The PDK used here is ASAP7 with modified .lib files: the timing, capacitance and power values were changed, while the .lef, .gds and wire RC files are unchanged. All results below are for the modified .lib, and differ from what the original PDK gives.

<file path="src/rtl/seq_alu_pkg.sv">
// Shared opcodes, FSM state encoding and flag bundle for the sequential ALU.
// Single-cycle ops take 1 cycle; mul WIDTH+1 cycles; div WIDTH+2 cycles; results held until taken.
package seq_alu_pkg;

    localparam logic [4:0] OP_ADD  = 5'd0;
    localparam logic [4:0] OP_SUB  = 5'd1;
    localparam logic [4:0] OP_MUL  = 5'd2;
    localparam logic [4:0] OP_DIV  = 5'd4;
    localparam logic [4:0] OP_AND  = 5'd5;
    localparam logic [4:0] OP_OR   = 5'd6;
    localparam logic [4:0] OP_SHL  = 5'd7;
    localparam logic [4:0] OP_SHR  = 5'd8;
    localparam logic [4:0] OP_ROL  = 5'd9;
    localparam logic [4:0] OP_ROR  = 5'd10;
    localparam logic [4:0] OP_NOT  = 5'd11;
    localparam logic [4:0] OP_XOR  = 5'd12;
    localparam logic [4:0] OP_NOR  = 5'd13;
    localparam logic [4:0] OP_NAND = 5'd14;

    localparam int DEF_WIDTH = 32;
    localparam int RES_W     = 2 * DEF_WIDTH;

    typedef enum logic [2:0] {
        S_IDLE,
        S_MUL,
        S_DIV,
        S_FIX,
        S_DONE
    } state_e;

    typedef struct packed {
        logic zero;
        logic neg;
        logic ovf;
        logic div0;
        logic illegal;
    } flags_t;

endpackage

</file>
<file path="src/rtl/seq_alu_if.sv">
// Request/result bundle between the control unit (master) and the ALU (slave).
// Both directions use valid/ready; the ALU holds its result until out_ready.
interface seq_alu_if #(
    parameter int WIDTH = 32,
    parameter int SEL_W = 5
);
    logic                 in_valid;
    logic                 in_ready;
    logic [SEL_W-1:0]     alu_sel;
    logic [WIDTH-1:0]     a;
    logic [WIDTH-1:0]     b;
    logic                 out_valid;
    logic                 out_ready;
    logic [2*WIDTH-1:0]   alu_out;
    logic                 flag_zero;
    logic                 flag_neg;
    logic                 flag_ovf;
    logic                 flag_div0;
    logic                 flag_illegal;

    modport master (
        output in_valid, alu_sel, a, b, out_ready,
        input  in_ready, out_valid, alu_out,
        input  flag_zero, flag_neg, flag_ovf, flag_div0, flag_illegal
    );

    modport slave (
        input  in_valid, alu_sel, a, b, out_ready,
        output in_ready, out_valid, alu_out,
        output flag_zero, flag_neg, flag_ovf, flag_div0, flag_illegal
    );
endinterface

</file>
<file path="src/rtl/seq_alu_muldiv.sv">
// Iterative radix-2 Booth multiplier / restoring magnitude divider on one shared accumulator.
// WIDTH iterations after start_i; last_o marks the final one; no backpressure (always runs to end).
module seq_alu_muldiv #(
    parameter int WIDTH = 32
) (
    input  logic               clk,
    input  logic               reset,
    input  logic               start_i,
    input  logic               is_div_i,
    input  logic [WIDTH-1:0]   a_i,
    input  logic [WIDTH-1:0]   b_i,
    output logic               last_o,
    output logic [2*WIDTH-1:0] acc_o,
    output logic [2*WIDTH-1:0] acc_nxt_o
);
    localparam int SHW = $clog2(WIDTH);

    logic [2*WIDTH-1:0] acc_q, acc_d;
    logic [WIDTH-1:0]   m_q, m_d;
    logic [SHW-1:0]     cnt_q, cnt_d;
    logic               ext_q, ext_d, qm1_q, qm1_d, busy_q, busy_d, div_q, div_d;

    logic [WIDTH:0]     hi_ext, m_ext, psum, diff;
    logic [WIDTH-1:0]   rs;

    // Booth partial sum is kept one bit wider so -2^(W-1) multiplicands cannot overflow.
    assign hi_ext = {ext_q, acc_q[2*WIDTH-1:WIDTH]};
    assign m_ext  = {m_q[WIDTH-1], m_q};
    assign rs     = {acc_q[2*WIDTH-2:WIDTH], acc_q[WIDTH-1]};
    assign diff   = {1'b0, rs} - {1'b0, m_q};

    always_comb begin
        case ({acc_q[0], qm1_q})
            2'b01:   psum = hi_ext + m_ext;
            2'b10:   psum = hi_ext - m_ext;
            default: psum = hi_ext;
        endcase
    end

    always_comb begin
        acc_d  = acc_q;
        m_d    = m_q;
        cnt_d  = cnt_q;
        ext_d  = ext_q;
        qm1_d  = qm1_q;
        busy_d = busy_q;
        div_d  = div_q;
        if (start_i) begin
            busy_d = 1'b1;
            cnt_d  = SHW'(WIDTH - 1);
            div_d  = is_div_i;
            ext_d  = 1'b0;
            qm1_d  = 1'b0;
            if (is_div_i) begin
                m_d   = b_i[WIDTH-1] ? -b_i : b_i;
                acc_d = {{WIDTH{1'b0}}, (a_i[WIDTH-1] ? -a_i : a_i)};
            end else begin
                m_d   = a_i;
                acc_d = {{WIDTH{1'b0}}, b_i};
            end
        end else if (busy_q) begin
            if (div_q) begin
                if (!diff[WIDTH]) acc_d = {diff[WIDTH-1:0], acc_q[WIDTH-2:0], 1'b1};
                else              acc_d = {rs, acc_q[WIDTH-2:0], 1'b0};
            end else begin
                ext_d = psum[WIDTH];
                qm1_d = acc_q[0];
                acc_d = {psum, acc_q[WIDTH-1:1]};
            end
            if (cnt_q == '0) busy_d = 1'b0;
            else             cnt_d  = cnt_q - 1'b1;
        end
    end

    always_ff @(posedge clk) begin
        if (reset) begin
            acc_q  <= '0;
            m_q    <= '0;
            cnt_q  <= '0;
            ext_q  <= 1'b0;
            qm1_q  <= 1'b0;
            busy_q <= 1'b0;
            div_q  <= 1'b0;
        end else begin
            acc_q  <= acc_d;
            m_q    <= m_d;
            cnt_q  <= cnt_d;
            ext_q  <= ext_d;
            qm1_q  <= qm1_d;
            busy_q <= busy_d;
            div_q  <= div_d;
        end
    end

    assign last_o    = busy_q && (cnt_q == '0);
    assign acc_o     = acc_q;
    assign acc_nxt_o = acc_d;
endmodule

</file>
<file path="src/rtl/seq_alu.sv">
// Sequential ALU: handshake FSM, single-cycle datapath and flags around the mul/div engine.
// Result registered N+1 (simple/div0), N+WIDTH+1 (mul), N+WIDTH+2 (div); held while out_ready=0.
module seq_alu
    import seq_alu_pkg::*;
#(
    parameter int WIDTH = 32,
    parameter int SEL_W = 5
) (
    input  logic     clk,
    input  logic     reset,
    seq_alu_if.slave bus
);
    localparam int SHW = $clog2(WIDTH);

    state_e             state_q, state_d;
    logic [2*WIDTH-1:0] res_q, res_d;
    flags_t             flags_q, flags_d;
    logic               qneg_q, qneg_d, rneg_q, rneg_d;

    logic               md_start, md_div, md_last;
    logic [2*WIDTH-1:0] md_acc, md_acc_nxt;

    logic [SHW-1:0]     sh;
    logic [WIDTH-1:0]   sum, dif, sc_lo, quo, rem;
    logic [2*WIDTH-1:0] rot_l, rot_r;
    logic               sc_ovf, sc_ill;

    function automatic flags_t mk_flags(input logic [WIDTH-1:0] lo, input logic ovf,
                                        input logic div0, input logic ill);
        flags_t f;
        f.zero    = (lo == '0);
        f.neg     = lo[WIDTH-1];
        f.ovf     = ovf;
        f.div0    = div0;
        f.illegal = ill;
        return f;
    endfunction

    assign sh    = bus.a[SHW-1:0];
    assign sum   = bus.a + bus.b;
    assign dif   = bus.a - bus.b;
    // Rotates fall out of shifting B concatenated with itself.
    assign rot_l = {bus.b, bus.b} << sh;
    assign rot_r = {bus.b, bus.b} >> sh;

    always_comb begin
        sc_lo  = '0;
        sc_ovf = 1'b0;
        sc_ill = 1'b0;
        case (bus.alu_sel)
            OP_ADD: begin
                sc_lo  = sum;
                sc_ovf = (bus.a[WIDTH-1] == bus.b[WIDTH-1]) && (sum[WIDTH-1] != bus.a[WIDTH-1]);
            end
            OP_SUB: begin
                sc_lo  = dif;
                sc_ovf = (bus.a[WIDTH-1] != bus.b[WIDTH-1]) && (dif[WIDTH-1] != bus.a[WIDTH-1]);
            end
            OP_AND:  sc_lo = bus.a & bus.b;
            OP_OR:   sc_lo = bus.a | bus.b;
            OP_XOR:  sc_lo = bus.a ^ bus.b;
            OP_NOR:  sc_lo = ~(bus.a | bus.b);
            OP_NAND: sc_lo = ~(bus.a & bus.b);
            OP_NOT:  sc_lo = ~bus.b;
            OP_SHL:  sc_lo = bus.b << sh;
            OP_SHR:  sc_lo = bus.b >> sh;
            OP_ROL:  sc_lo = rot_l[2*WIDTH-1:WIDTH];
            OP_ROR:  sc_lo = rot_r[WIDTH-1:0];
            OP_MUL, OP_DIV: sc_lo = '0;
            default: sc_ill = 1'b1;
        endcase
    end

    assign quo = qneg_q ? -md_acc[WIDTH-1:0] : md_acc[WIDTH-1:0];
    assign rem = rneg_q ? -md_acc[2*WIDTH-1:WIDTH] : md_acc[2*WIDTH-1:WIDTH];

    always_comb begin
        state_d  = state_q;
        res_d    = res_q;
        flags_d  = flags_q;
        qneg_d   = qneg_q;
        rneg_d   = rneg_q;
        md_start = 1'b0;
        md_div   = 1'b0;
        case (state_q)
            S_IDLE: begin
                if (bus.in_valid) begin
                    if (bus.alu_sel == OP_MUL) begin
                        md_start = 1'b1;
                        state_d  = S_MUL;
                    end else if (bus.alu_sel == OP_DIV && bus.b == '0) begin
                        res_d   = {bus.a, {WIDTH{1'b1}}};
                        flags_d = mk_flags({WIDTH{1'b1}}, 1'b0, 1'b1, 1'b0);
                        state_d = S_DONE;
                    end else if (bus.alu_sel == OP_DIV) begin
                        md_start = 1'b1;
                        md_div   = 1'b1;
                        qneg_d   = bus.a[WIDTH-1] ^ bus.b[WIDTH-1];
                        rneg_d   = bus.a[WIDTH-1];
                        state_d  = S_DIV;
                    end else begin
                        res_d   = {{WIDTH{1'b0}}, sc_lo};
                        flags_d = mk_flags(sc_lo, sc_ovf, 1'b0, sc_ill);
                        state_d = S_DONE;
                    end
                end
            end
            S_MUL: begin
                if (md_last) begin
                    res_d   = md_acc_nxt;
                    flags_d = mk_flags(md_acc_nxt[WIDTH-1:0], 1'b0, 1'b0, 1'b0);
                    state_d = S_DONE;
                end
            end
            S_DIV: begin
                if (md_last) state_d = S_FIX;
            end
            S_FIX: begin
                res_d   = {rem, quo};
                flags_d = mk_flags(quo, 1'b0, 1'b0, 1'b0);
                state_d = S_DONE;
            end
            S_DONE: begin
                if (bus.out_ready) begin
                    flags_d = '0;
                    state_d = S_IDLE;
                end
            end
            default: state_d = S_IDLE;
        endcase
    end

    always_ff @(posedge clk) begin
        if (reset) begin
            state_q <= S_IDLE;
            res_q   <= '0;
            flags_q <= '0;
            qneg_q  <= 1'b0;
            rneg_q  <= 1'b0;
        end else begin
            state_q <= state_d;
            res_q   <= res_d;
            flags_q <= flags_d;
            qneg_q  <= qneg_d;
            rneg_q  <= rneg_d;
        end
    end

    seq_alu_muldiv #(.WIDTH(WIDTH)) u_muldiv (
        .clk       (clk),
        .reset     (reset),
        .start_i   (md_start),
        .is_div_i  (md_div),
        .a_i       (bus.a),
        .b_i       (bus.b),
        .last_o    (md_last),
        .acc_o     (md_acc),
        .acc_nxt_o (md_acc_nxt)
    );

    assign bus.in_ready     = (state_q == S_IDLE);
    assign bus.out_valid    = (state_q == S_DONE);
    assign bus.alu_out      = res_q;
    assign bus.flag_zero    = flags_q.zero;
    assign bus.flag_neg     = flags_q.neg;
    assign bus.flag_ovf     = flags_q.ovf;
    assign bus.flag_div0    = flags_q.div0;
    assign bus.flag_illegal = flags_q.illegal;
endmodule

</file>
<file path="src/flat_wrapper.sv">
// flat-port wrapper written by rule: the top's interface ports become plain ports
module seq_alu_flat import seq_alu_pkg::*;
#(
    parameter int WIDTH = 32,
    parameter int SEL_W = 5
)
  (clk, reset, bus_in_valid, bus_alu_sel, bus_a, bus_b, bus_out_ready, bus_in_ready, bus_out_valid, bus_alu_out, bus_flag_zero, bus_flag_neg, bus_flag_ovf, bus_flag_div0, bus_flag_illegal);
  seq_alu_if #(.WIDTH(WIDTH), .SEL_W(SEL_W)) bus_i ();
  input  logic clk;
  input  logic reset;
  input wire logic [$bits(bus_i.in_valid)-1:0] bus_in_valid;
  input wire logic [$bits(bus_i.alu_sel)-1:0] bus_alu_sel;
  input wire logic [$bits(bus_i.a)-1:0] bus_a;
  input wire logic [$bits(bus_i.b)-1:0] bus_b;
  input wire logic [$bits(bus_i.out_ready)-1:0] bus_out_ready;
  output wire logic [$bits(bus_i.in_ready)-1:0] bus_in_ready;
  output wire logic [$bits(bus_i.out_valid)-1:0] bus_out_valid;
  output wire logic [$bits(bus_i.alu_out)-1:0] bus_alu_out;
  output wire logic [$bits(bus_i.flag_zero)-1:0] bus_flag_zero;
  output wire logic [$bits(bus_i.flag_neg)-1:0] bus_flag_neg;
  output wire logic [$bits(bus_i.flag_ovf)-1:0] bus_flag_ovf;
  output wire logic [$bits(bus_i.flag_div0)-1:0] bus_flag_div0;
  output wire logic [$bits(bus_i.flag_illegal)-1:0] bus_flag_illegal;
  assign bus_i.in_valid = bus_in_valid;
  assign bus_i.alu_sel = bus_alu_sel;
  assign bus_i.a = bus_a;
  assign bus_i.b = bus_b;
  assign bus_i.out_ready = bus_out_ready;
  assign bus_in_ready = bus_i.in_ready;
  assign bus_out_valid = bus_i.out_valid;
  assign bus_alu_out = bus_i.alu_out;
  assign bus_flag_zero = bus_i.flag_zero;
  assign bus_flag_neg = bus_i.flag_neg;
  assign bus_flag_ovf = bus_i.flag_ovf;
  assign bus_flag_div0 = bus_i.flag_div0;
  assign bus_flag_illegal = bus_i.flag_illegal;
  seq_alu #(.WIDTH(WIDTH), .SEL_W(SEL_W)) u_core (.clk(clk), .reset(reset), .bus(bus_i));
endmodule
</file>
<file path="config.mk">
export PLATFORM = asap7
export DESIGN_NAME = seq_alu_flat
export DESIGN_NICKNAME = d
export VERILOG_FILES = /design/src/rtl/seq_alu_pkg.sv /design/src/rtl/seq_alu_if.sv /design/src/rtl/seq_alu_muldiv.sv /design/src/rtl/seq_alu.sv /design/src/flat_wrapper.sv
export SDC_FILE = /design/constraint.sdc
export NUM_CORES = 1
export LEC_CHECK = 0
export ABC_AREA = 0
export BUFFER_PORTS_ARGS = -buffer_cell BUFx2_ASAP7_75t_R
export CAP_MARGIN = 15
export CORE_ASPECT_RATIO = 1.5
export CORE_MARGIN = 1.2
export CORE_UTILIZATION = 42
export CORNER = TC
export CTS_BUF_LIST = BUFx4_ASAP7_75t_R
export DETAILED_ROUTE_END_ITERATION = 12
export GPL_TIMING_DRIVEN = 0
export HOLD_SLACK_MARGIN = 15.0
export SLEW_MARGIN = 20
export SYNTH_ARGS = -nofsm -noshare
export SYNTH_HDL_FRONTEND = slang
export SYNTH_SLANG_ARGS = --single-unit
export TC_NLDM_LIB_FILES = /design/modified/asap7sc7p5t_AO_RVT_TT_nldm_211120.lib /design/modified/asap7sc7p5t_INVBUF_RVT_TT_nldm_220122.lib /design/modified/asap7sc7p5t_OA_RVT_TT_nldm_211120.lib /design/modified/asap7sc7p5t_SIMPLE_RVT_TT_nldm_211120.lib /design/modified/asap7sc7p5t_SEQ_RVT_TT_nldm_220123.lib
</file>
<file path="constraint.sdc">
# times in ps, capacitances in fF
create_clock -name clk -period 1100 [get_ports clk]
set_input_delay 55 -clock clk [delete_from_list [all_inputs] [get_ports clk]]
set_output_delay 55 -clock clk [all_outputs]
set_load 3 [all_outputs]
</file>
<file path="asap7_excerpts/config.mk">
# From asap7/config.mk (excerpt)
# The design's config.mk overrides what is set with ?=.
export DONT_USE_CELLS          = *x1p*_ASAP7* *xp*_ASAP7*
export DONT_USE_CELLS          += SDF* ICG*
export IO_PLACER_H             ?= M4
export IO_PLACER_V             ?= M5
export MIN_ROUTING_LAYER       ?= M2
export MIN_CLK_ROUTING_LAYER   ?= M4
export MAX_ROUTING_LAYER       ?= M7
</file>
<file path="asap7_excerpts/tech.lef">
# From asap7/lef/asap7_tech_1x_201209.lef (excerpt)
LAYER M2
  TYPE ROUTING ;
  DIRECTION HORIZONTAL ;
  WIDTH 0.018 ;
  PITCH 0.045 0.036 ;
END M2
LAYER M3
  TYPE ROUTING ;
  DIRECTION VERTICAL ;
  PITCH 0.036 ;
  WIDTH 0.018 ;
END M3
LAYER M4
  TYPE ROUTING ;
  DIRECTION HORIZONTAL ;
  PITCH 0.048 ;
  WIDTH 0.024 ;
END M4
LAYER M5
  TYPE ROUTING ;
  DIRECTION VERTICAL ;
  PITCH 0.048 ;
  WIDTH 0.024 ;
END M5
LAYER M6
  TYPE ROUTING ;
  DIRECTION HORIZONTAL ;
  PITCH 0.064 ;
  WIDTH 0.032 ;
END M6
LAYER M7
  TYPE ROUTING ;
  DIRECTION VERTICAL ;
  PITCH 0.064 ;
  WIDTH 0.032 ;
  TYPE ROUTING ;
  DIRECTION VERTICAL ;
END M7
# From asap7/lef/asap7sc7p5t_28_R_1x_220121a.lef (excerpt)
SITE asap7sc7p5t
  CLASS CORE ;
  SIZE 0.054 BY 0.270 ;
END asap7sc7p5t
</file>
<file path="asap7_excerpts/setRC.tcl">
# From asap7/setRC.tcl (excerpt)
# kohm/um and fF/um, for estimates until the routed wires are extracted.
set_layer_rc -layer M2 -resistance 4.62311E-02 -capacitance 1.84542E-01
set_layer_rc -layer M3 -resistance 3.63251E-02 -capacitance 1.53955E-01
set_layer_rc -layer M4 -resistance 2.03083E-02 -capacitance 1.89434E-01
set_layer_rc -layer M5 -resistance 1.93005E-02 -capacitance 1.71593E-01
set_layer_rc -layer M6 -resistance 1.18619E-02 -capacitance 1.76146E-01
set_layer_rc -layer M7 -resistance 1.25311E-02 -capacitance 1.47030E-01
set_wire_rc -signal -resistance 3.23151E-02 -capacitance 1.73323E-01
set_wire_rc -clock -resistance 5.13971E-02 -capacitance 1.44549E-01
</file>
<file path="asap7_excerpts/modified/cells.lib">
/* modified .lib (not the original values) */
/* Excerpt of the modified library that the flow read. Cells: for some kinds of gate, the type with
   the most total area after synthesis of the first run. It also covers part of the worst setup path
   after synthesis of the first run. Delay tables are given for some arcs of that path, cut to the
   rows and columns near its slews and loads. Where several tables fit an arc's edges, the slowest
   sets its delay; tables that set no delay on this path are left out. The other tables are samples,
   cut to their first index points. Units and nominal conditions, the same in each file, are given
   once. Everything else is left out. */
/* /design/modified/asap7sc7p5t_AO_RVT_TT_nldm_211120.lib (modified) */
library (asap7sc7p5t_AO_RVT_TT_nldm_211120) {
  delay_model : table_lookup;
  capacitive_load_unit (1,ff);
  leakage_power_unit : "1pW";
  time_unit : "1ps";
  voltage_unit : "1V";
  nom_voltage : 0.7;
  lu_table_template (delay_template_7x7_x1) {
    variable_1 : input_net_transition;
    variable_2 : total_output_net_capacitance;
  }
  cell (AO21x1_ASAP7_75t_R) {
    area : 0.08748;
    leakage_power () {
      value : 88.5731;
    }
    pin (Y) {
      direction : output;
      function : "(A1 * A2) + (B)";
    }
    pin (A1) {
      direction : input;
      capacitance : 0.66723;
      rise_capacitance : 0.66723;
      fall_capacitance : 0.656975;
    }
    pin (A2) {
      direction : input;
      capacitance : 0.684024;
      rise_capacitance : 0.684024;
      fall_capacitance : 0.683532;
    }
    pin (B) {
      direction : input;
      capacitance : 0.684884;
      rise_capacitance : 0.677412;
      fall_capacitance : 0.684884;
    }
  }
  cell (AO31x2_ASAP7_75t_R) {
    area : 0.23328;
    pin (Y) {
      direction : output;
      function : "(A1 * A2 * A3) + (B)";
      timing () {
        related_pin : "A2";
        timing_sense : positive_unate;
        timing_type : combinational;
        cell_fall (delay_template_7x7_x1) {
          index_1 ("20, 40");
          index_2 ("1.44, 2.88, 5.76");
          values ( \
            "29.3486, 33.2096, 39.8729", \
            "34.6749, 38.6638, 45.4656" \
          );
        }
      }
    }
    pin (A1) {
      direction : input;
      capacitance : 1.32907;
      rise_capacitance : 1.31458;
      fall_capacitance : 1.32907;
    }
    pin (A2) {
      direction : input;
      capacitance : 1.23713;
      rise_capacitance : 1.23713;
      fall_capacitance : 1.23479;
    }
    pin (A3) {
      direction : input;
      capacitance : 1.22478;
      rise_capacitance : 1.22478;
      fall_capacitance : 1.22137;
    }
    pin (B) {
      direction : input;
      capacitance : 1.09413;
      rise_capacitance : 1.09413;
      fall_capacitance : 1.09266;
    }
  }
}
/* /design/modified/asap7sc7p5t_INVBUF_RVT_TT_nldm_220122.lib (modified) */
library (asap7sc7p5t_INVBUF_RVT_TT_nldm_211120) {
  lu_table_template (delay_template_7x7_x1) {
    variable_1 : input_net_transition;
    variable_2 : total_output_net_capacitance;
  }
  cell (BUFx2_ASAP7_75t_R) {
    area : 0.0729;
    leakage_power () {
      value : 98.2267;
    }
    pin (Y) {
      direction : output;
      function : "A";
      timing () {
        related_pin : "A";
        timing_sense : positive_unate;
        timing_type : combinational;
        cell_fall (delay_template_7x7_x1) {
          index_1 ("10, 20");
          index_2 ("1.44, 2.88");
          values ( \
            "21.7666, 25.0827", \
            "25.741, 28.9646" \
          );
        }
      }
    }
    pin (A) {
      direction : input;
      capacitance : 0.550307;
      rise_capacitance : 0.550307;
      fall_capacitance : 0.550257;
    }
  }
  cell (INVx1_ASAP7_75t_R) {
    area : 0.04374;
    leakage_power () {
      value : 37.3459;
    }
    pin (Y) {
      direction : output;
      function : "!A";
      timing () {
        related_pin : "A";
        timing_sense : negative_unate;
        timing_type : combinational;
        cell_rise (delay_template_7x7_x1) {
          index_1 ("10, 20, 40, 80");
          index_2 ("1.44, 2.88, 5.76, 11.52");
          values ( \
            "12.8936, 19.2173, 31.8992, 57.1001", \
            "16.9481, 23.4927, 36.0278, 61.0964", \
            "22.9754, 31.3421, 44.3577, 69.3894", \
            "31.2169, 43.0022, 60.2948, 86.5281" \
          );
        }
      }
    }
    pin (A) {
      direction : input;
      capacitance : 0.502142;
      rise_capacitance : 0.502142;
      fall_capacitance : 0.501914;
    }
  }
}
/* /design/modified/asap7sc7p5t_OA_RVT_TT_nldm_211120.lib (modified) */
library (asap7sc7p5t_OA_RVT_TT_nldm_211120) {
  lu_table_template (delay_template_7x7_x1) {
    variable_1 : input_net_transition;
    variable_2 : total_output_net_capacitance;
  }
  power_lut_template (power_template_7x7_x1) {
    variable_1 : input_transition_time;
    variable_2 : total_output_net_capacitance;
  }
  cell (OA21x2_ASAP7_75t_R) {
    area : 0.10206;
    leakage_power () {
      value : 113.806;
    }
    pin (Y) {
      direction : output;
      function : "(A1 * B) + (A2 * B)";
      internal_power () {
        related_pin : "B";
        when : "(!A1 * A2)";
        rise_power (power_template_7x7_x1) {
          index_1 ("5, 10, 20");
          index_2 ("1.44, 2.88, 5.76");
          values ( \
            "0.145887, 0.152937, 0.16009", \
            "0.142777, 0.149614, 0.15695", \
            "0.139262, 0.142428, 0.150395" \
          );
        }
      }
    }
    pin (A1) {
      direction : input;
      capacitance : 0.493669;
      rise_capacitance : 0.486959;
      fall_capacitance : 0.493669;
    }
    pin (A2) {
      direction : input;
      capacitance : 0.520553;
      rise_capacitance : 0.519692;
      fall_capacitance : 0.520553;
    }
    pin (B) {
      direction : input;
      capacitance : 0.509662;
      rise_capacitance : 0.509662;
      fall_capacitance : 0.502949;
    }
  }
  cell (OA222x2_ASAP7_75t_R) {
    area : 0.17496;
    pin (Y) {
      direction : output;
      function : "(A1 * B1 * C1) + (A1 * B1 * C2) + (A1 * B2 * C1) + (A1 * B2 * C2) + (A2 * B1 * C1) + (A2 * B1 * C2) + (A2 * B2 * C1) + (A2 * B2 * C2)";
      timing () {
        related_pin : "B1";
        timing_sense : positive_unate;
        timing_type : combinational;
        when : "(!A1 * A2 * !B2 * !C1 * C2)";
        cell_rise (delay_template_7x7_x1) {
          index_1 ("10, 20, 40");
          index_2 ("1.44, 2.88");
          values ( \
            "54.1893, 61.1126", \
            "57.8281, 64.7857", \
            "65.1344, 72.0514" \
          );
        }
      }
    }
    pin (A1) {
      direction : input;
      capacitance : 0.524273;
      rise_capacitance : 0.524168;
      fall_capacitance : 0.524273;
    }
    pin (A2) {
      direction : input;
      capacitance : 0.485433;
      rise_capacitance : 0.479375;
      fall_capacitance : 0.485433;
    }
    pin (B1) {
      direction : input;
      capacitance : 0.484691;
      rise_capacitance : 0.484691;
      fall_capacitance : 0.478953;
    }
    pin (B2) {
      direction : input;
      capacitance : 0.444032;
      rise_capacitance : 0.443207;
      fall_capacitance : 0.444032;
    }
    pin (C1) {
      direction : input;
      capacitance : 0.488149;
      rise_capacitance : 0.488149;
      fall_capacitance : 0.481693;
    }
    pin (C2) {
      direction : input;
      capacitance : 0.458516;
      rise_capacitance : 0.458516;
      fall_capacitance : 0.458184;
    }
  }
}
/* /design/modified/asap7sc7p5t_SIMPLE_RVT_TT_nldm_211120.lib (modified) */
library (asap7sc7p5t_SIMPLE_RVT_TT_nldm_211120) {
  lu_table_template (delay_template_7x7_x1) {
    variable_1 : input_net_transition;
    variable_2 : total_output_net_capacitance;
  }
  power_lut_template (power_template_7x7_x1) {
    variable_1 : input_transition_time;
    variable_2 : total_output_net_capacitance;
  }
  cell (AND2x2_ASAP7_75t_R) {
    area : 0.08748;
    leakage_power () {
      value : 208.203;
    }
    pin (Y) {
      direction : output;
      function : "(A * B)";
      timing () {
        related_pin : "A";
        timing_sense : positive_unate;
        timing_type : combinational;
        cell_rise (delay_template_7x7_x1) {
          index_1 ("10, 20");
          index_2 ("2.88, 5.76");
          values ( \
            "27.8753, 35.0692", \
            "30.5257, 37.7013" \
          );
        }
      }
    }
    pin (A) {
      direction : input;
      capacitance : 0.381828;
      rise_capacitance : 0.381828;
      fall_capacitance : 0.371381;
    }
    pin (B) {
      direction : input;
      capacitance : 0.415794;
      rise_capacitance : 0.41556;
      fall_capacitance : 0.415794;
    }
  }
  cell (FAx1_ASAP7_75t_R) {
    area : 0.20412;
    pin (CON) {
      direction : output;
      function : "(!A * !B) + (!A * !CI) + (!B * !CI)";
      timing () {
        related_pin : "B";
        timing_sense : negative_unate;
        timing_type : combinational;
        when : "(!A * CI)";
        cell_rise (delay_template_7x7_x1) {
          index_1 ("10, 20, 40");
          index_2 ("1.44, 2.88");
          values ( \
            "27.0285, 38.1065", \
            "30.1265, 41.211", \
            "36.2672, 47.3534" \
          );
        }
      }
    }
    pin (SN) {
      direction : output;
      function : "(A * B * !CI) + (A * !B * CI) + (!A * B * CI) + (!A * !B * !CI)";
    }
    pin (A) {
      direction : input;
      capacitance : 1.6808;
      rise_capacitance : 1.67743;
      fall_capacitance : 1.6808;
    }
    pin (B) {
      direction : input;
      capacitance : 1.83697;
      rise_capacitance : 1.83619;
      fall_capacitance : 1.83697;
    }
    pin (CI) {
      direction : input;
      capacitance : 1.3749;
      rise_capacitance : 1.37292;
      fall_capacitance : 1.3749;
    }
  }
  cell (MAJx2_ASAP7_75t_R) {
    area : 0.13122;
    leakage_power () {
      value : 153.38;
    }
    pin (Y) {
      direction : output;
      function : "(A * B) + (A * C) + (B * C)";
    }
    pin (A) {
      direction : input;
      capacitance : 0.549809;
      rise_capacitance : 0.549474;
      fall_capacitance : 0.549809;
    }
    pin (B) {
      direction : input;
      capacitance : 1.03749;
      rise_capacitance : 1.02927;
      fall_capacitance : 1.03749;
    }
    pin (C) {
      direction : input;
      capacitance : 0.882289;
      rise_capacitance : 0.882289;
      fall_capacitance : 0.881524;
    }
  }
  cell (NAND2x1_ASAP7_75t_R) {
    area : 0.08748;
    leakage_power () {
      value : 68.4266;
    }
    pin (Y) {
      direction : output;
      function : "(!A) + (!B)";
      timing () {
        related_pin : "B";
        timing_sense : negative_unate;
        timing_type : combinational;
        cell_rise (delay_template_7x7_x1) {
          index_1 ("20, 40, 80");
          index_2 ("0.72, 1.44");
          values ( \
            "21.2934, 26.8478", \
            "28.4414, 36.0197", \
            "38.6443, 49.1144" \
          );
        }
      }
    }
    pin (A) {
      direction : input;
      capacitance : 0.802048;
      rise_capacitance : 0.802048;
      fall_capacitance : 0.772717;
    }
    pin (B) {
      direction : input;
      capacitance : 0.802168;
      rise_capacitance : 0.800963;
      fall_capacitance : 0.802168;
    }
  }
  cell (NOR2x1_ASAP7_75t_R) {
    area : 0.08748;
    leakage_power () {
      value : 66.4709;
    }
    pin (Y) {
      direction : output;
      function : "(!A * !B)";
      timing () {
        related_pin : "A";
        timing_sense : negative_unate;
        timing_type : combinational;
        cell_rise (delay_template_7x7_x1) {
          index_1 ("5, 10, 20");
          index_2 ("0.72, 1.44");
          values ( \
            "15.8584, 20.6524", \
            "18.4276, 23.2594", \
            "22.5068, 27.8833" \
          );
        }
      }
    }
    pin (A) {
      direction : input;
      capacitance : 0.811102;
      rise_capacitance : 0.780632;
      fall_capacitance : 0.811102;
    }
    pin (B) {
      direction : input;
      capacitance : 0.823916;
      rise_capacitance : 0.823916;
      fall_capacitance : 0.821915;
    }
  }
  cell (OR3x1_ASAP7_75t_R) {
    area : 0.08748;
    leakage_power () {
      value : 110.641;
    }
    pin (Y) {
      direction : output;
      function : "(A) + (B) + (C)";
      timing () {
        related_pin : "C";
        timing_sense : positive_unate;
        timing_type : combinational;
        cell_fall (delay_template_7x7_x1) {
          index_1 ("5, 10, 20");
          index_2 ("1.44, 2.88");
          values ( \
            "40.0503, 47.5962", \
            "41.4919, 49.0487", \
            "44.138, 51.6635" \
          );
        }
      }
    }
    pin (A) {
      direction : input;
      capacitance : 0.520528;
      rise_capacitance : 0.520528;
      fall_capacitance : 0.518683;
    }
    pin (B) {
      direction : input;
      capacitance : 0.486695;
      rise_capacitance : 0.476734;
      fall_capacitance : 0.486695;
    }
    pin (C) {
      direction : input;
      capacitance : 0.486946;
      rise_capacitance : 0.476056;
      fall_capacitance : 0.486946;
    }
  }
  cell (XNOR2x2_ASAP7_75t_R) {
    area : 0.16038;
    leakage_power () {
      value : 222.345;
    }
    pin (Y) {
      direction : output;
      function : "(A * B) + (!A * !B)";
      internal_power () {
        related_pin : "B";
        when : "!A";
        rise_power (power_template_7x7_x1) {
          index_1 ("5, 10");
          index_2 ("1.44, 2.88");
          values ( \
            "0.455413, 0.462702", \
            "0.451731, 0.458718" \
          );
        }
      }
    }
    pin (A) {
      direction : input;
      capacitance : 1.06992;
      rise_capacitance : 1.06523;
      fall_capacitance : 1.06992;
    }
    pin (B) {
      direction : input;
      capacitance : 1.03438;
      rise_capacitance : 1.03438;
      fall_capacitance : 0.919347;
    }
  }
  cell (XOR2x2_ASAP7_75t_R) {
    area : 0.16038;
    pin (Y) {
      direction : output;
      function : "(A * !B) + (!A * B)";
      timing () {
        related_pin : "B";
        timing_sense : negative_unate;
        timing_type : combinational;
        when : "A";
        cell_fall (delay_template_7x7_x1) {
          index_1 ("5, 10, 20");
          index_2 ("1.44, 2.88");
          values ( \
            "28.4528, 31.664", \
            "29.6914, 32.8951", \
            "31.9977, 35.1978" \
          );
        }
      }
    }
    pin (A) {
      direction : input;
      capacitance : 1.01292;
      rise_capacitance : 0.923062;
      fall_capacitance : 1.01292;
    }
    pin (B) {
      direction : input;
      capacitance : 1.06923;
      rise_capacitance : 1.06923;
      fall_capacitance : 1.06077;
    }
  }
}
/* /design/modified/asap7sc7p5t_SEQ_RVT_TT_nldm_220123.lib (modified) */
library (asap7sc7p5t_SEQ_RVT_TT_nldm_220123) {
  lu_table_template (delay_template_7x7) {
    variable_1 : input_net_transition;
    variable_2 : total_output_net_capacitance;
  }
  power_lut_template (passive_power_template_7x1) {
    variable_1 : input_transition_time;
  }
  cell (DFFHQNx1_ASAP7_75t_R) {
    area : 0.2916;
    leakage_power () {
      value : 165.411;
    }
    pin (QN) {
      direction : output;
      function : "IQN";
      timing () {
        related_pin : "CLK";
        timing_sense : non_unate;
        timing_type : rising_edge;
        cell_fall (delay_template_7x7) {
          index_1 ("5, 10, 20");
          index_2 ("0.72, 1.44");
          values ( \
            "68.0948, 75.9437", \
            "70.703, 78.5498", \
            "75.6101, 83.4591" \
          );
        }
      }
    }
    pin (CLK) {
      direction : input;
      capacitance : 0.488978;
      rise_capacitance : 0.488701;
      fall_capacitance : 0.488978;
      internal_power () {
        when : "(!D * !QN)";
        fall_power (passive_power_template_7x1) {
          index_1 ("5, 10");
          values ( \
            "0.510715, 0.50766" \
          );
        }
      }
    }
    pin (D) {
      direction : input;
      capacitance : 0.575587;
      rise_capacitance : 0.575587;
      fall_capacitance : 0.572377;
    }
    ff (IQN,IQNN) {
      clocked_on : "CLK";
      next_state : "!D";
    }
  }
}
</file>
Results with the modified .lib:
# Word-level counts from Yosys, hierarchy flattened
# Cells that the tools add are included.
[totals]
register_bits = 179
in_bits = 73
wordCells = 141
out_inout_bits = 71
[classes]
shift = 4
n_reduce_logical = 22
addsub = 10
mux = 49
n_eq_ne = 30
n_bitwise = 10
[op_table]
columns = ["op", "n"]
rows = [
  ["$mux W64", 9],
  ["$pmux W32 S12", 1],
  ["$mux W32", 6],
  ["$pmux W64 S3", 1],
  ["$logic_not A32 Y1", 4],
  ["$neg A32 Y32", 4],
  ["$not A32 Y32", 3],
  ["$pmux W33 S2", 1],
  ["$shl A64 B5 Y64", 1],
  ["$shr A64 B5 Y32", 1],
  ["$mux W5", 9],
  ["$eq A5 B4 Y1 const B", 7],
  ["$add A33 B33 Y33", 1],
  ["$sub A32 B32 Y33", 1],
  ["$sub A33 B33 Y33", 1],
  ["$add A32 B32 Y32", 1],
  ["$and A32 B32 Y32", 1],
  ["$or A32 B32 Y32", 1],
  ["$shl A32 B5 Y32", 1],
  ["$shr A32 B5 Y32", 1],
  ["$sub A32 B32 Y32", 1],
  ["$xor A32 B32 Y32", 1],
  ["$mux W3", 7],
  ["$eq A5 B3 Y1 const B", 4],
  ["other kinds (31)", 57],
]

# Logic depth before layout (Yosys ltp)
# Gate-level depths: netlist of the first run.
[depth]
depth_word = 11
mapped_depth = 20
depth_no_buf = 17

# Modules after synthesis
# From an unflattened synthesis of the first run, not the netlist that was laid out.
[unflattened]
cells_unflattened = 4412
area_unflattened_um2 = 487.059
[by_module_without_submodules]
columns = ["mod", "n_inst", "area_each_um2", "seq_area_each_um2", "cells_per_inst"]
rows = [
  ["seq_alu", 1, 258.751, 21.578, 2390],
  ["seq_alu_muldiv", 1, 228.308, 30.618, 2022],
]

# Worst setup path after synthesis of the first run
# No wires, ideal clock.
[synth_timing]
path_type = "reg-to-reg"
start = "register u_core.u_muldiv.acc_q[0] (netlist: u_core.u_muldiv.acc_o[0])"
end = "register u_core.u_muldiv.acc_q[62] (netlist: u_core.u_muldiv.acc_o[62])"
slack_ps = 225.8
synth_period_minus_slack_ps = 874.2
stages_incl_launch_ff = 21
required_ps = 1091.8
arrival_time_ps = 866.1
setup_ps = 8.2
path_buffers = 3
path_cell_list = "DFFHQNx1 > INVx1 > BUFx2 > BUFx2 > AO21x1 > XNOR2x2 > FAx1 > FAx1 > NAND2x1 > OA31x2 > OA222x2 > OA31x2 > AO211x2 > AND2x2 > AO211x2 > AO31x2 > XOR2x2 > OR3x1 > AO31x2 > OA211x2 > BUFx2"
[synth_via]
elab_chain_len = 5
word_cells_on_any_way = 6
classes_between = "eq/ne (2); mux (4)"
[synth_rtl]
columns = ["element", "line_no", "source"]
rows = [
  ["from (decl)", "seq_alu_muldiv.sv:18", "logic [2*WIDTH-1:0] acc_q, acc_d;"],
  ["from (signal assigned)", "seq_alu_muldiv.sv:77", "acc_q <= '0;"],
  ["from (signal assigned)", "seq_alu_muldiv.sv:85", "acc_q <= acc_d;"],
  ["$eq A2 B2 Y1 or $eq A2 B1 Y1 (tied branches)", "seq_alu_muldiv.sv:33", "case ({acc_q[0], qm1_q})"],
  ["$pmux W33 S2 *", "seq_alu_muldiv.sv:33", ""],
  ["$mux W64 *", "seq_alu_muldiv.sv:62", "if (div_q) begin"],
  ["$mux W64 *", "seq_alu_muldiv.sv:61", "end else if (busy_q) begin"],
  ["$mux W64 *", "seq_alu_muldiv.sv:48", "if (start_i) begin"],
]
# Mark *: on every way between the ends. The rest lies on a longest branch, timed or not.
# A chain may end at the register's enable or synchronous reset.

# Worst setup path after layout of the first run
[layout_timing]
start = "register u_core.u_muldiv.acc_q[0] (netlist: u_core.u_muldiv.acc_o[0])"
end = "register u_core.res_q[56] (netlist: u_core.bus.alu_out[56])"
[layout_via]
elab_chain_len = 7
word_cells_on_any_way = 8
classes_between = "eq/ne (2); mux (6)"
[layout_rtl]
columns = ["element", "line_no", "source"]
rows = [
  ["$eq A2 B2 Y1 or $eq A2 B1 Y1 (tied branches)", "seq_alu_muldiv.sv:33", ""],
  ["$pmux W33 S2 *", "seq_alu_muldiv.sv:33", ""],
  ["$mux W64 *", "seq_alu_muldiv.sv:62", ""],
  ["$mux W64 *", "seq_alu_muldiv.sv:61", ""],
  ["$mux W64 *", "seq_alu_muldiv.sv:48", ""],
  ["$mux W64 *", "seq_alu.sv:109", "if (md_last) begin"],
  ["$pmux W64 S3 *", "seq_alu.sv:85", "case (state_q)"],
  ["to (signal assigned)", "seq_alu.sv:142", "res_q <= res_d;"],
  ["to (decl)", "seq_alu.sv:16", "logic [2*WIDTH-1:0] res_q, res_d;"],
]
# Mark *: on every way between the ends. The rest lies on a longest branch, timed or not. The select of a mux whose other input is x is not followed.

# Use of the excerpt's cells after synthesis of the first run
[synth_cell_usage]
columns = ["lib_cell", "n", "area_um2"]
rows = [
  ["DFFHQNx1", 179, 52.196],
  ["XNOR2x2", 298, 47.793],
  ["OA21x2", 351, 35.823],
  ["AO21x1", 338, 29.568],
  ["BUFx2", 394, 28.723],
  ["AND2x2", 271, 23.707],
  ["NAND2x1", 247, 21.608],
  ["OR3x1", 157, 13.734],
  ["INVx1", 279, 12.203],
  ["NOR2x1", 139, 12.160],
  ["MAJx2", 80, 10.498],
  ["XOR2x2", 49, 7.859],
  ["AO31x2", 20, 4.666],
  ["OA222x2", 11, 1.925],
  ["FAx1", 5, 1.021],
  ["types not in the excerpt (35)", 1397, 171.913],
  ["all cells", 4215, 475.395],
]

# Worst setup path after synthesis of the first run, arc by arc
# No wires, ideal clock.
[synth_path_start]
path_type = "reg-to-reg"
launch_clock_arrival_ps = 0.0
[synth_path_arcs]
columns = ["lib_cell", "pins", "edge_in_out", "in_slew_ps", "output_load_fF", "arc_delay_ps", "t_out_ps"]
rows = [
  ["DFFHQNx1", "CLK to QN", "rise to fall", 0.0, 1.05, 69.1, 69.1],
  ["INVx1", "A to Y", "fall to rise", 32.4, 4.95, 37.6, 106.7],
  ["BUFx2", "A to Y", "rise to rise", 53.9, 6.04, 43.5, 150.2],
  ["BUFx2", "A to Y", "rise to rise", 33.5, 5.92, 38.5, 188.7],
  ["AO21x1", "A1 to Y", "rise to rise", 32.3, 1.03, 29.8, 218.4],
  ["XNOR2x2", "B to Y", "rise to fall", 18.2, 1.84, 41.5, 259.9],
  ["FAx1", "B to CON", "fall to rise", 14.5, 2.87, 39.4, 299.3],
  ["FAx1", "B to CON", "rise to fall", 78.4, 2.69, 48.3, 347.6],
  ["NAND2x1", "B to Y", "fall to rise", 56.2, 0.45, 29.3, 376.9],
  ["OA31x2", "B1 to Y", "rise to rise", 31.2, 1.49, 53.9, 430.8],
  ["OA222x2", "B1 to Y", "rise to rise", 21.9, 0.78, 55.3, 486.1],
  ["OA31x2", "A2 to Y", "rise to rise", 20.5, 3.80, 57.6, 543.8],
  ["AO211x2", "A2 to Y", "rise to rise", 37.1, 1.62, 43.7, 587.5],
  ["AND2x2", "A to Y", "rise to rise", 18.4, 3.96, 32.8, 620.3],
  ["AO211x2", "A1 to Y", "rise to rise", 25.8, 2.03, 44.5, 664.8],
  ["AO31x2", "A3 to Y", "rise to rise", 20.2, 1.07, 29.3, 694.1],
  ["XOR2x2", "B to Y", "rise to fall", 15.2, 1.33, 30.6, 724.8],
  ["OR3x1", "C to Y", "fall to fall", 12.4, 1.61, 43.0, 767.8],
  ["AO31x2", "A2 to Y", "fall to fall", 23.1, 0.46, 27.5, 795.3],
  ["OA211x2", "A2 to Y", "fall to fall", 8.4, 0.55, 47.1, 842.4],
  ["BUFx2", "A to Y", "fall to fall", 19.7, 0.57, 23.7, 866.1],
]
[synth_path_end]
arrival_time_ps = 866.1
required_ps = 1091.8
slack_ps = 225.8

Results with the modified .lib:
==> metrics.cfg, run 1 <==
[finish]
fill_cells=6311
antenna_cells=0
regArea_sq_um=52.20
postLayoutCellArea_sq_um=503.0
area_delta_synth_final_pct=5.809
drive_above_1_share_pct=49.94
multi_input_area_sq_um=379.6
fin_nets=4448

[yosys]
synth_largest_area_cell=DFFHQNx1
synth-seq-cells=179
syn-num-nets=4293
ys_warn_count=1
synthTopCellsByCount=394 x BUFx2, 351 x OA21x2, 338 x AO21x1
synth.most_common_cell=BUFx2
yosysTopAreaCellShare_pct=10.98
ys.flop_type=DFFHQNx1
async_flop_share_pct=0
yosysSeqAreaShare_pct=10.98
syn_area_sq_um=475.4
synth_area_leaders=DFFHQNx1 11%, XNOR2x2 10%, OA21x2 7.5%, OA211x2 7.5%, AO21x1 6.2%
netlist_instances=4215
synth.distinct_cells=50
syn_area_per_cell_sq_um=0.1128

[sta]
report.final.slew_viol_count=0
setup_viol_count_final=0
hold_violations=0
max_slew_margin_pct=32.45
tightest_slew_ps=216.2
finalClockSkew_ps=10.63
post-route-period-util_pct=97.08
setup_tns_ps=0
fmax_mhz=936.4
fin_crit_ps=1068
rsz0062_at_grt=no

[detailed_routing]
wl_per_cell_um=4.457
m2_length_um=5952
drtAntennaViolNets=0
routed_wl_um=21230
num_vias=47030
drt_first_iter_violations=1154
wl_m3_um=11050
drc_errors=0
drtPass1Iterations=6
m4_length_um=2051
vias_per_cell=9.871

[setup_path]
cp_common_cell=BUFx2
cp_data_arrival_time_ps=1159
endpoint_kind=flip-flop
worstPathMaxFanout=10
critical-path-slowest-cell=DFFHQNx1
required_ps=1191
slowest_delay_ps=88
critPathKind=reg2reg
worstPathCellList=INVx1, BUFx2, BUFx2, AO21x1, XNOR2x2, FAx1, FAx1, NAND2x1, OA31x2, OA222x2, OA31x2, AO211x2, AND2x2, AOI211x1, AOI211x1, XNOR2x2, OA21x2, OAI21x1, OA211x2, BUFx2
cp-start-kind=flip-flop

[clock_tree]
htree_levels=4
numClockSinks=179
clk_latency_ps=107
cts_tree=built
cts_root_buf=BUFx4
cts.path.max_buffers=2
cts_setup_buffers=0
numCtsBuffers=17
path_clk_slew_ps=42

[floorplanning]
io_pins=144
fp.dieW_um=29.87
die_y_um=43.60
die-area_sq_um=1302
rows=152
fp.coreArea_sq_um=1124
start_util_pct=42.31

[global_route]
grt-ovfl-total=0
grt_max_degree=21
grt_pass1_wl_um=28160
grt_use_total_pct=18.69
first_global_vias=39150

[job]
drv_cap=0

[placed_design]
gp_congestion=0.7466
dpl.hpwl_um=17560
dpl_cell_area_sq_um=496.1
io_buffer_count=132

[power_and_ir_drop]
irDropWorstVdd_mv=1.108
p_per_area_nw_per_um2=1688
power_mw=0.8491
p_leak_nw=399.0

[worst_hold_path]
hold_path_class=in2reg

[outcome]
status=finished, final reports clean

==> stage by stage <==
step	cells	util, %	hold slack (ps)	setup WS, ps
floorplan	4215	-	76.79	225.8
global placement	4728	44.16	89.35	64.08
global route	4764	44.77	20.51	18.59
finish	4764	44.77	27.00	32.10
detailed placement	4728	44.16	88.70	58.50
CTS	4763	44.76	16.10	53.34
==> state kept, by name, summed over array words and instances, names as in the netlist <==
name	cells
u_core.bus.alu_out	64
u_core.u_muldiv.acc_o	64
u_core.u_muldiv.m_q	32
u_core.u_muldiv.cnt_q	5
u_core.state_q	3
u_core.bus.flag_div0	1
u_core.bus.flag_illegal	1
u_core.bus.flag_neg	1
u_core.bus.flag_ovf	1
u_core.bus.flag_zero	1
u_core.qneg_q	1
u_core.rneg_q	1
u_core.u_muldiv.busy_q	1
u_core.u_muldiv.div_q	1
u_core.u_muldiv.ext_q	1
u_core.u_muldiv.qm1_q	1
==> kinds of logic after synthesis <==
| logic type | after synthesis | share of synthesized area, % |
|---|---|---|
| AO/OA/AOI/OAI | 1619 | 40.80 |
| XOR/XNOR | 352 | 11.89 |
| adder cells (fa/ha/maj) | 85 | 2.423 |
| buffers and inverters | 699 | 9.167 |
| flip-flops | 179 | 10.98 |
| AND/OR/NAND/NOR | 1281 | 24.74 |
==> final cells by class <==
class	count	area share (%)
timing repair buffer	136	1.971
inverter	279	2.426
tap	381	2.209
buffer	420	6.238
clock inverter	15	0.9652
multi-input combinational	3337	75.47
sequential	179	10.38
clock buffer	17	0.3449
==> report_power, final <==
group          switching (mW)  total [mW]  internal (mW)  leakage (nW)
combinational           0.309       0.527          0.217           366
sequential            0.00699       0.190          0.183          28.6
clock                  0.0982       0.133         0.0345          4.10
==> worst paths after layout <==
path / startpoint / endpoint / slack [ps] / cells past startpoint
max: u_core.u_muldiv.acc_o[0] / u_core.bus.alu_out[56] / 32 / 20
min: bus_out_ready / u_core.state_q[2] / 27 / 5
max reg2reg: u_core.u_muldiv.acc_o[0] / u_core.bus.alu_out[56] / 32 / 20
min reg2reg: u_core.bus.alu_out[35] / u_core.bus.alu_out[35] / 88 / 1
==> what timing repair did <==
item                       in CTS  in global routing
resized for setup               0                  0
setup endpoints to repair       0                  0
hold endpoints to repair        2                  1
hold buffers                    3                  1
==> routing by layer <==
metal	share of wire, %	vias to the layer above	GRT usage [%]
M5	9.8	31	11.28
M1	-	15680	-
M7	0.34	-	0.5587
M4	9.7	936	2.725
M3	52	4507	42.38
M6	0.12	16	0.03328
M2	28	25850	33.59
==> placed cells by master, fill, tap and decap left out, drive strengths merged, types with 15 or more instances in the layout <==
master    n
AOI211   69
AO31     20
OR2     116
NOR2    141
INV     281
OAI21    69
BUF     573
AOI22    15
DFFHQN  179
AND4     75
AO22     96
AO32     59
NAND3    18
OR4      47
OR3     158
AO211    17
AND5     31
XOR2     49
OA21    351
MAJ      80
AOI21    60
OA211   305
AOI221   27
NAND2   249
AO221    78
AO21    341
OAI22    30
OA22     35
AND3    152
AND2    271
XNOR2   303
==> worst max-delay path, delay by kind of cell (launching register included) <==
kind                       cells  cell delay, ps
AOI/OAI and AO/OA             10             464
buffers and inverters          4             221
adders and majority gates      2             104
xor gates and xnor gates       2              88
DFF                            1              88
and+or+nand+nor                2              72
No activity file was read; power rests on OpenSTA's default activity.
==> run 2: changes to the inputs <==
--- a/config.mk
+++ b/config.mk
@@ -19,5 +19,7 @@
 export SLEW_MARGIN = 20
 export SYNTH_ARGS = -nofsm -noshare
 export SYNTH_HDL_FRONTEND = slang
+export SYNTH_HIERARCHICAL = 1
+export SYNTH_MINIMUM_KEEP_SIZE = 0
 export SYNTH_SLANG_ARGS = --single-unit
 export TC_NLDM_LIB_FILES = /design/modified/asap7sc7p5t_AO_RVT_TT_nldm_211120.lib /design/modified/asap7sc7p5t_INVBUF_RVT_TT_nldm_220122.lib /design/modified/asap7sc7p5t_OA_RVT_TT_nldm_211120.lib /design/modified/asap7sc7p5t_SIMPLE_RVT_TT_nldm_211120.lib /design/modified/asap7sc7p5t_SEQ_RVT_TT_nldm_220123.lib
Results with the modified .lib:
==> run 2 against run 1 <==
Fmax decreased by 2.0%. Hold slack got worse by 2.7 ps. Synthesized cell count increased by 4.7%. Utilization increased by 0.23 points. Highest routed layer unchanged. Critical endpoint is now u_core/bus.flag_zero. Cell area increased by 2.6%. Critical path depth decreased by 2. Non-clock buffer count increased by 43. Total power decreased by 0.59%.
==> metrics.cfg, run 2 <==
[detailed_routing]
m4_length_um=1805
drtPass1Iterations=5
wl_per_cell_um=4.406
vias_per_cell=9.681
wl_m3_um=11070
m2_length_um=5905
drt_first_iter_violations=1243
drtAntennaViolNets=0
num_vias=48330
routed_wl_um=22000
drc_errors=0

[sta]
tightest_slew_ps=192.1
max_slew_margin_pct=39.96
report.final.slew_viol_count=0
setup_tns_ps=0
setup_viol_count_final=0
fmax_mhz=917.3
whs_ps=24.30
rsz0062_at_grt=no
finalClockSkew_ps=11.22
fin_crit_ps=1090
post-route-period-util_pct=99.10
hold_violations=0

[setup_path]
r2r_start=u_core/u_muldiv/acc_o[35]
cp-endpoint=u_core/bus.flag_zero
worstRegToRegCells=18
r2r_setup_slack_ps=10
rr_endpoint=u_core/bus.flag_zero
cp_data_arrival_time_ps=1174
critPathKind=reg2reg
cp-start-kind=flip-flop
crit_path_start=u_core/u_muldiv/acc_o[35]
required_ps=1183
endpoint_kind=flip-flop
worstPathMaxFanout=10

[finish]
fin_util_pct=45.00
final_cell_mix=594 x BUFx2, 395 x AO21x1, 338 x AND2x2
area_delta_synth_final_pct=5.942
fill_cells=6476
fin_nets=4676
antenna_cells=0
final_common_cell=BUFx2
drive_above_1_share_pct=47.28

[floorplanning]
start_util_pct=42.48
die-area_sq_um=1332
rows=153
fp.coreArea_sq_um=1147
fp.dieW_um=30.20
die_y_um=44.11
io_pins=144

[placed_design]
io_buffer_count=142
dpl.hpwl_um=18460
gp_congestion=0.7831

[yosys]
syn_area_sq_um=487.1
synth.most_common_cell=BUFx2
synth-seq-cells=179
ys_warn_count=34
syn-num-nets=4492
synth.distinct_cells=40
netlist_instances=4412
synth_largest_area_cell=DFFHQNx1
async_flop_share_pct=0
yosysSeqAreaShare_pct=10.72
synthTopCellsByCount=434 x BUFx2, 397 x AO21x1, 338 x AND2x2
yosysTopAreaCellShare_pct=10.72
syn_area_per_cell_sq_um=0.1104
ys.flop_type=DFFHQNx1
synth_area_leaders=DFFHQNx1 11%, XNOR2x2 8.9%, AO21x1 7.1%, OA211x2 6.8%, BUFx2 6.5%

[clock_tree]
cts_tree=built
cts_root_buf=BUFx4
htree_levels=4
path_clk_slew_ps=37
numClockSinks=179
cts.path.max_buffers=2
numCtsBuffers=17
clk_latency_ps=101

[global_route]
grt-ovfl-total=0
grt_pass1_wl_um=29120
first_global_vias=41250
globalRoutem4Util_pct=3.069
grtUsagem2_pct=31.41
grt.busiest_layer=M3
m3_usage_pct=41.28
grt_use_total_pct=18.98
grt_max_degree=19

[power_and_ir_drop]
p_leak_nw=426.6
irDropWorstVdd_mv=0.7613
p_per_area_nw_per_um2=1636

[job]
drv_cap=0

[outcome]
status=finished, final reports clean

[worst_hold_path]
hold_path_class=in2reg

[run 2: cell types whose count changed in the layout (fill, tap and decap cells not counted), sizes merged, moves of 37 or more]
cell	delta
AND2	+67
AO21	+56
BUF	+43
INV	+37
OA21	-60
OR3	+40
[run 2: worst min path at each step]
stage / from / endpoint / slack (ps) / depth (start not counted)
floorplan: reset / u_core/u_muldiv/acc_o[38] / 61 / 2
global placement: u_core/bus.alu_out[23] / u_core/bus.alu_out[23] / 89 / 1
detailed placement: u_core/bus.alu_out[10] / u_core/bus.alu_out[10] / 89 / 1
CTS: bus_a[3] / u_core/u_muldiv/m_q[3] / 16 / 3
global route: bus_b[9] / u_core/u_muldiv/m_q[9] / 17 / 4
finish: bus_b[5] / u_core/u_muldiv/m_q[5] / 24 / 4
[run 2: per-stage QoR]
step	total power [mW]	cell area (sq um)	setup WS, ps	std cells
floorplan	0.6041	487.1	99.43	4412
global route	0.8606	516.0	2.708	4992
global placement	0.7169	508.6	-117.9	4937
detailed placement	0.7177	508.6	-117.5	4937
CTS	0.8326	515.9	3.464	4991
finish	0.8441	516.0	9.866	4992
[run 2: area by class of cell]
| type | count | area (sq um) | area share (%) |
|---|---|---|---|
| sequential | 179 | 52.23 | 10.12 |
| clock inverter | 15 | 3.791 | 0.7346 |
| buffer | 433 | 31.65 | 6.134 |
| inverter | 313 | 13.71 | 2.656 |
| clock buffer | 17 | 1.735 | 0.3362 |
| multi-input combinational | 3486 | 389.6 | 75.50 |
| tap | 383 | 11.17 | 2.164 |
| timing repair buffer | 166 | 12.15 | 2.354 |
[run 2: power by group]
part           internal, mW  switching, mW
clock network        0.0315         0.0882
registers             0.184        0.00403
logic                 0.215          0.322
total                 0.430          0.414
[run 2: cell families after synthesis]
family	share of synthesized area (%)
adder cells (fa/ha/maj)	2.476
buffers and inverters	9.307
XOR/XNOR	11.20
AND/OR/NAND/NOR	27.18
AO/OA/AOI/OAI	39.12
flip-flops	10.72
[run 2: what timing repair did]
item                                    4_1_cts  5_1_grt
hold buffers                                 21        0
endpoints found under the hold margin        16        0
setup buffers                                 1        2
resized for setup                            10        3
pin swaps                                     2        4
endpoints found under the setup margin       14        3
[run 2: layer usage]
layer | share of wire [%] | vias to the layer above
M6 | 0.10 | 68
M3 | 50 | 4186
M1 | - | 16410
M7 | 2.1 | -
M2 | 27 | 26420
M4 | 8.2 | 1174
M5 | 12 | 72
[run 2: critical path: stages (launching register included)]
cell      delay, ps
DFFHQNx2        116
INVx1            55
OA211x2          93
OA21x2           44
AO21x1           34
OA211x2          68
AO21x1           51
AO31x2           54
OAI21x1          68
BUFx2            61
OA211x2          66
AOI211x1         21
AO21x1           54
OR4x1            61
OR4x1            48
OR5x1            64
NAND2x1          24
OA21x2           52
AO31x2           33
==> run 3: changes to the inputs <==
--- a/config.mk
+++ b/config.mk
@@ -10,7 +10,7 @@
 export CAP_MARGIN = 15
 export CORE_ASPECT_RATIO = 1.5
 export CORE_MARGIN = 1.2
-export CORE_UTILIZATION = 42
+export CORE_UTILIZATION = 30
 export CORNER = TC
 export CTS_BUF_LIST = BUFx4_ASAP7_75t_R
 export DETAILED_ROUTE_END_ITERATION = 12
Results with the modified .lib:
==> run 3 against run 2 <==
Sequential share of layout area about the same. Die area is 37% higher. Critical path depth unchanged. Register-to-register slack better by 2 ps. Critical endpoint unchanged. Largest cell class unchanged. Largest power group unchanged.
==> metrics.cfg, run 3 (synthesized netlist as in run 2, its figures left out) <==
[outcome]
status=finished, final reports clean

[placed_design]
io_buffer_count=142
dpl.hpwl_um=18460
gp_congestion=0.7349
placed_cells=5010
dpl_cell_area_sq_um=510.7

[sta]
post-route-period-util_pct=98.90
setup_viol_count_final=0
tightest_slew_ps=189.5
rsz0062_at_grt=no
whs_ps=24.38
finalClockSkew_ps=9.965
fin_crit_ps=1088
hold_violations=0
max_slew_margin_pct=40.77
fmax_mhz=919.2
report.final.slew_viol_count=0

[floorplanning]
rows=182
die-area_sq_um=1827
io_pins=144
fp.coreArea_sq_um=1613
die_y_um=51.75
start_util_pct=30.19
fp.dieW_um=35.30

[finish]
postLayoutCellArea_sq_um=517.0
antenna_cells=0
stdcell_count=5054
final_common_cell=BUFx2
drive_above_1_share_pct=47.13
area_delta_synth_final_pct=6.143
regArea_sq_um=52.21
multi_input_area_sq_um=389.6
fill_cells=7914
fin_nets=4665
final_cell_mix=584 x BUFx2, 395 x AO21x1, 338 x AND2x2

[job]
drv_cap=0

[setup_path]
critical-path-slowest-cell=DFFHQNx1
rr_endpoint=u_core/bus.flag_zero
worstPathMaxFanout=10
cp_data_arrival_time_ps=1169
path_buf_inv=2
cp-endpoint=u_core/bus.flag_zero
endpoint_kind=flip-flop
path_delay_family=compound AO/OA/AOI/OAI gates
cp.depth=18
r2r_setup_slack_ps=12
cp-start-kind=flip-flop
required_ps=1181
crit_path_start=u_core/u_muldiv/acc_o[35]
r2r_start=u_core/u_muldiv/acc_o[35]
worstPathCellList=INVx2, OA211x2, OA21x2, AO21x1, OA211x2, AO21x1, AO31x2, OAI21x1, BUFx2, OA211x2, AOI211x1, AO21x1, OR4x1, OR4x1, OR5x1, NAND2x1, OA21x2, AO31x2
slowest_delay_ps=130
critPathKind=reg2reg
worstRegToRegCells=18

[power_and_ir_drop]
irDropWorstVdd_mv=1.274
p_leak_nw=425.5
p_per_area_nw_per_um2=1625
power_mw=0.8400

[clock_tree]
cts_root_buf=BUFx4
clk_latency_ps=96
path_clk_slew_ps=35
numCtsBuffers=17
htree_levels=4
numClockSinks=179
cts_tree=built
cts.path.max_buffers=2

[detailed_routing]
vias_per_cell=9.595
drtAntennaViolNets=0
drtPass1Iterations=5
drc_errors=0
drt_first_iter_violations=1191
wl_per_cell_um=4.369
routed_wl_um=22080
num_vias=48490

[global_route]
grt_max_degree=18
grt_pass1_wl_um=29180
first_global_vias=41090
grt-ovfl-total=0
grt_use_total_pct=13.82

[worst_hold_path]
hold_path_class=in2reg

## run 3: power breakdown
| part | internal [mW] | switching [mW] |
|---|---|---|
| clock network | 0.0301 | 0.0857 |
| logic | 0.214 | 0.322 |
| registers | 0.184 | 0.00417 |
## run 3: area by class of cell
type / instances / share of cell area, %
Multi-Input combinational cell: 3486 / 75.36
Clock inverter: 15 / 0.6628
Clock buffer: 17 / 0.3356
Inverter: 313 / 2.654
Timing Repair Buffer: 155 / 2.189
Sequential cell: 179 / 10.10
Tap cell: 456 / 2.572
Buffer: 433 / 6.131
## run 3: worst min-delay path by stage
stage,startpoint,end,slack [ps],cells past startpoint
after floorplan,reset,u_core/u_muldiv/acc_o[38],61,2
after global placement,u_core/bus.alu_out[23],u_core/bus.alu_out[23],89,1
after detailed placement,u_core/bus.alu_out[23],u_core/bus.alu_out[23],88,1
after CTS,bus_b[30],u_core/u_muldiv/m_q[30],15,3
after global routing,bus_b[21],u_core/u_muldiv/m_q[21],16,3
final,bus_a[30],u_core/u_muldiv/m_q[30],24,3
## run 3: through the flow
stage               TNS [ps]  setup WS, ps  utilization, %
floorplan                  0         99.43               -
global placement      -695.1        -110.4           31.65
detailed placement    -670.9        -108.4           31.65
CTS                        0         3.080           32.04
global route               0         10.16           32.04
finish                     0         12.15           32.04
## run 3: layer usage
metal  up-vias  global-route usage (%)  routed length [um]
M1       16390                       -                   -
M2       26580                   23.36                6057
M3        4442                   30.31               11110
M4        1031                   3.031                2127
M5          32                   9.897                2604
M6          27                 0.08837                  20
M7           -                  0.8820                 166
## run 3: what timing repair did
item	CTS	global route
setup endpoints to repair	13	2
resized for setup	10	3
hold endpoints to repair	12	2
hold buffers	10	2
pin swaps	2	2
setup buffers	1	0
## run 3: worst min-delay path, cell delays in order
cell and delay (ps):
BUFx2 27, AO32x1 38, AO21x1 24
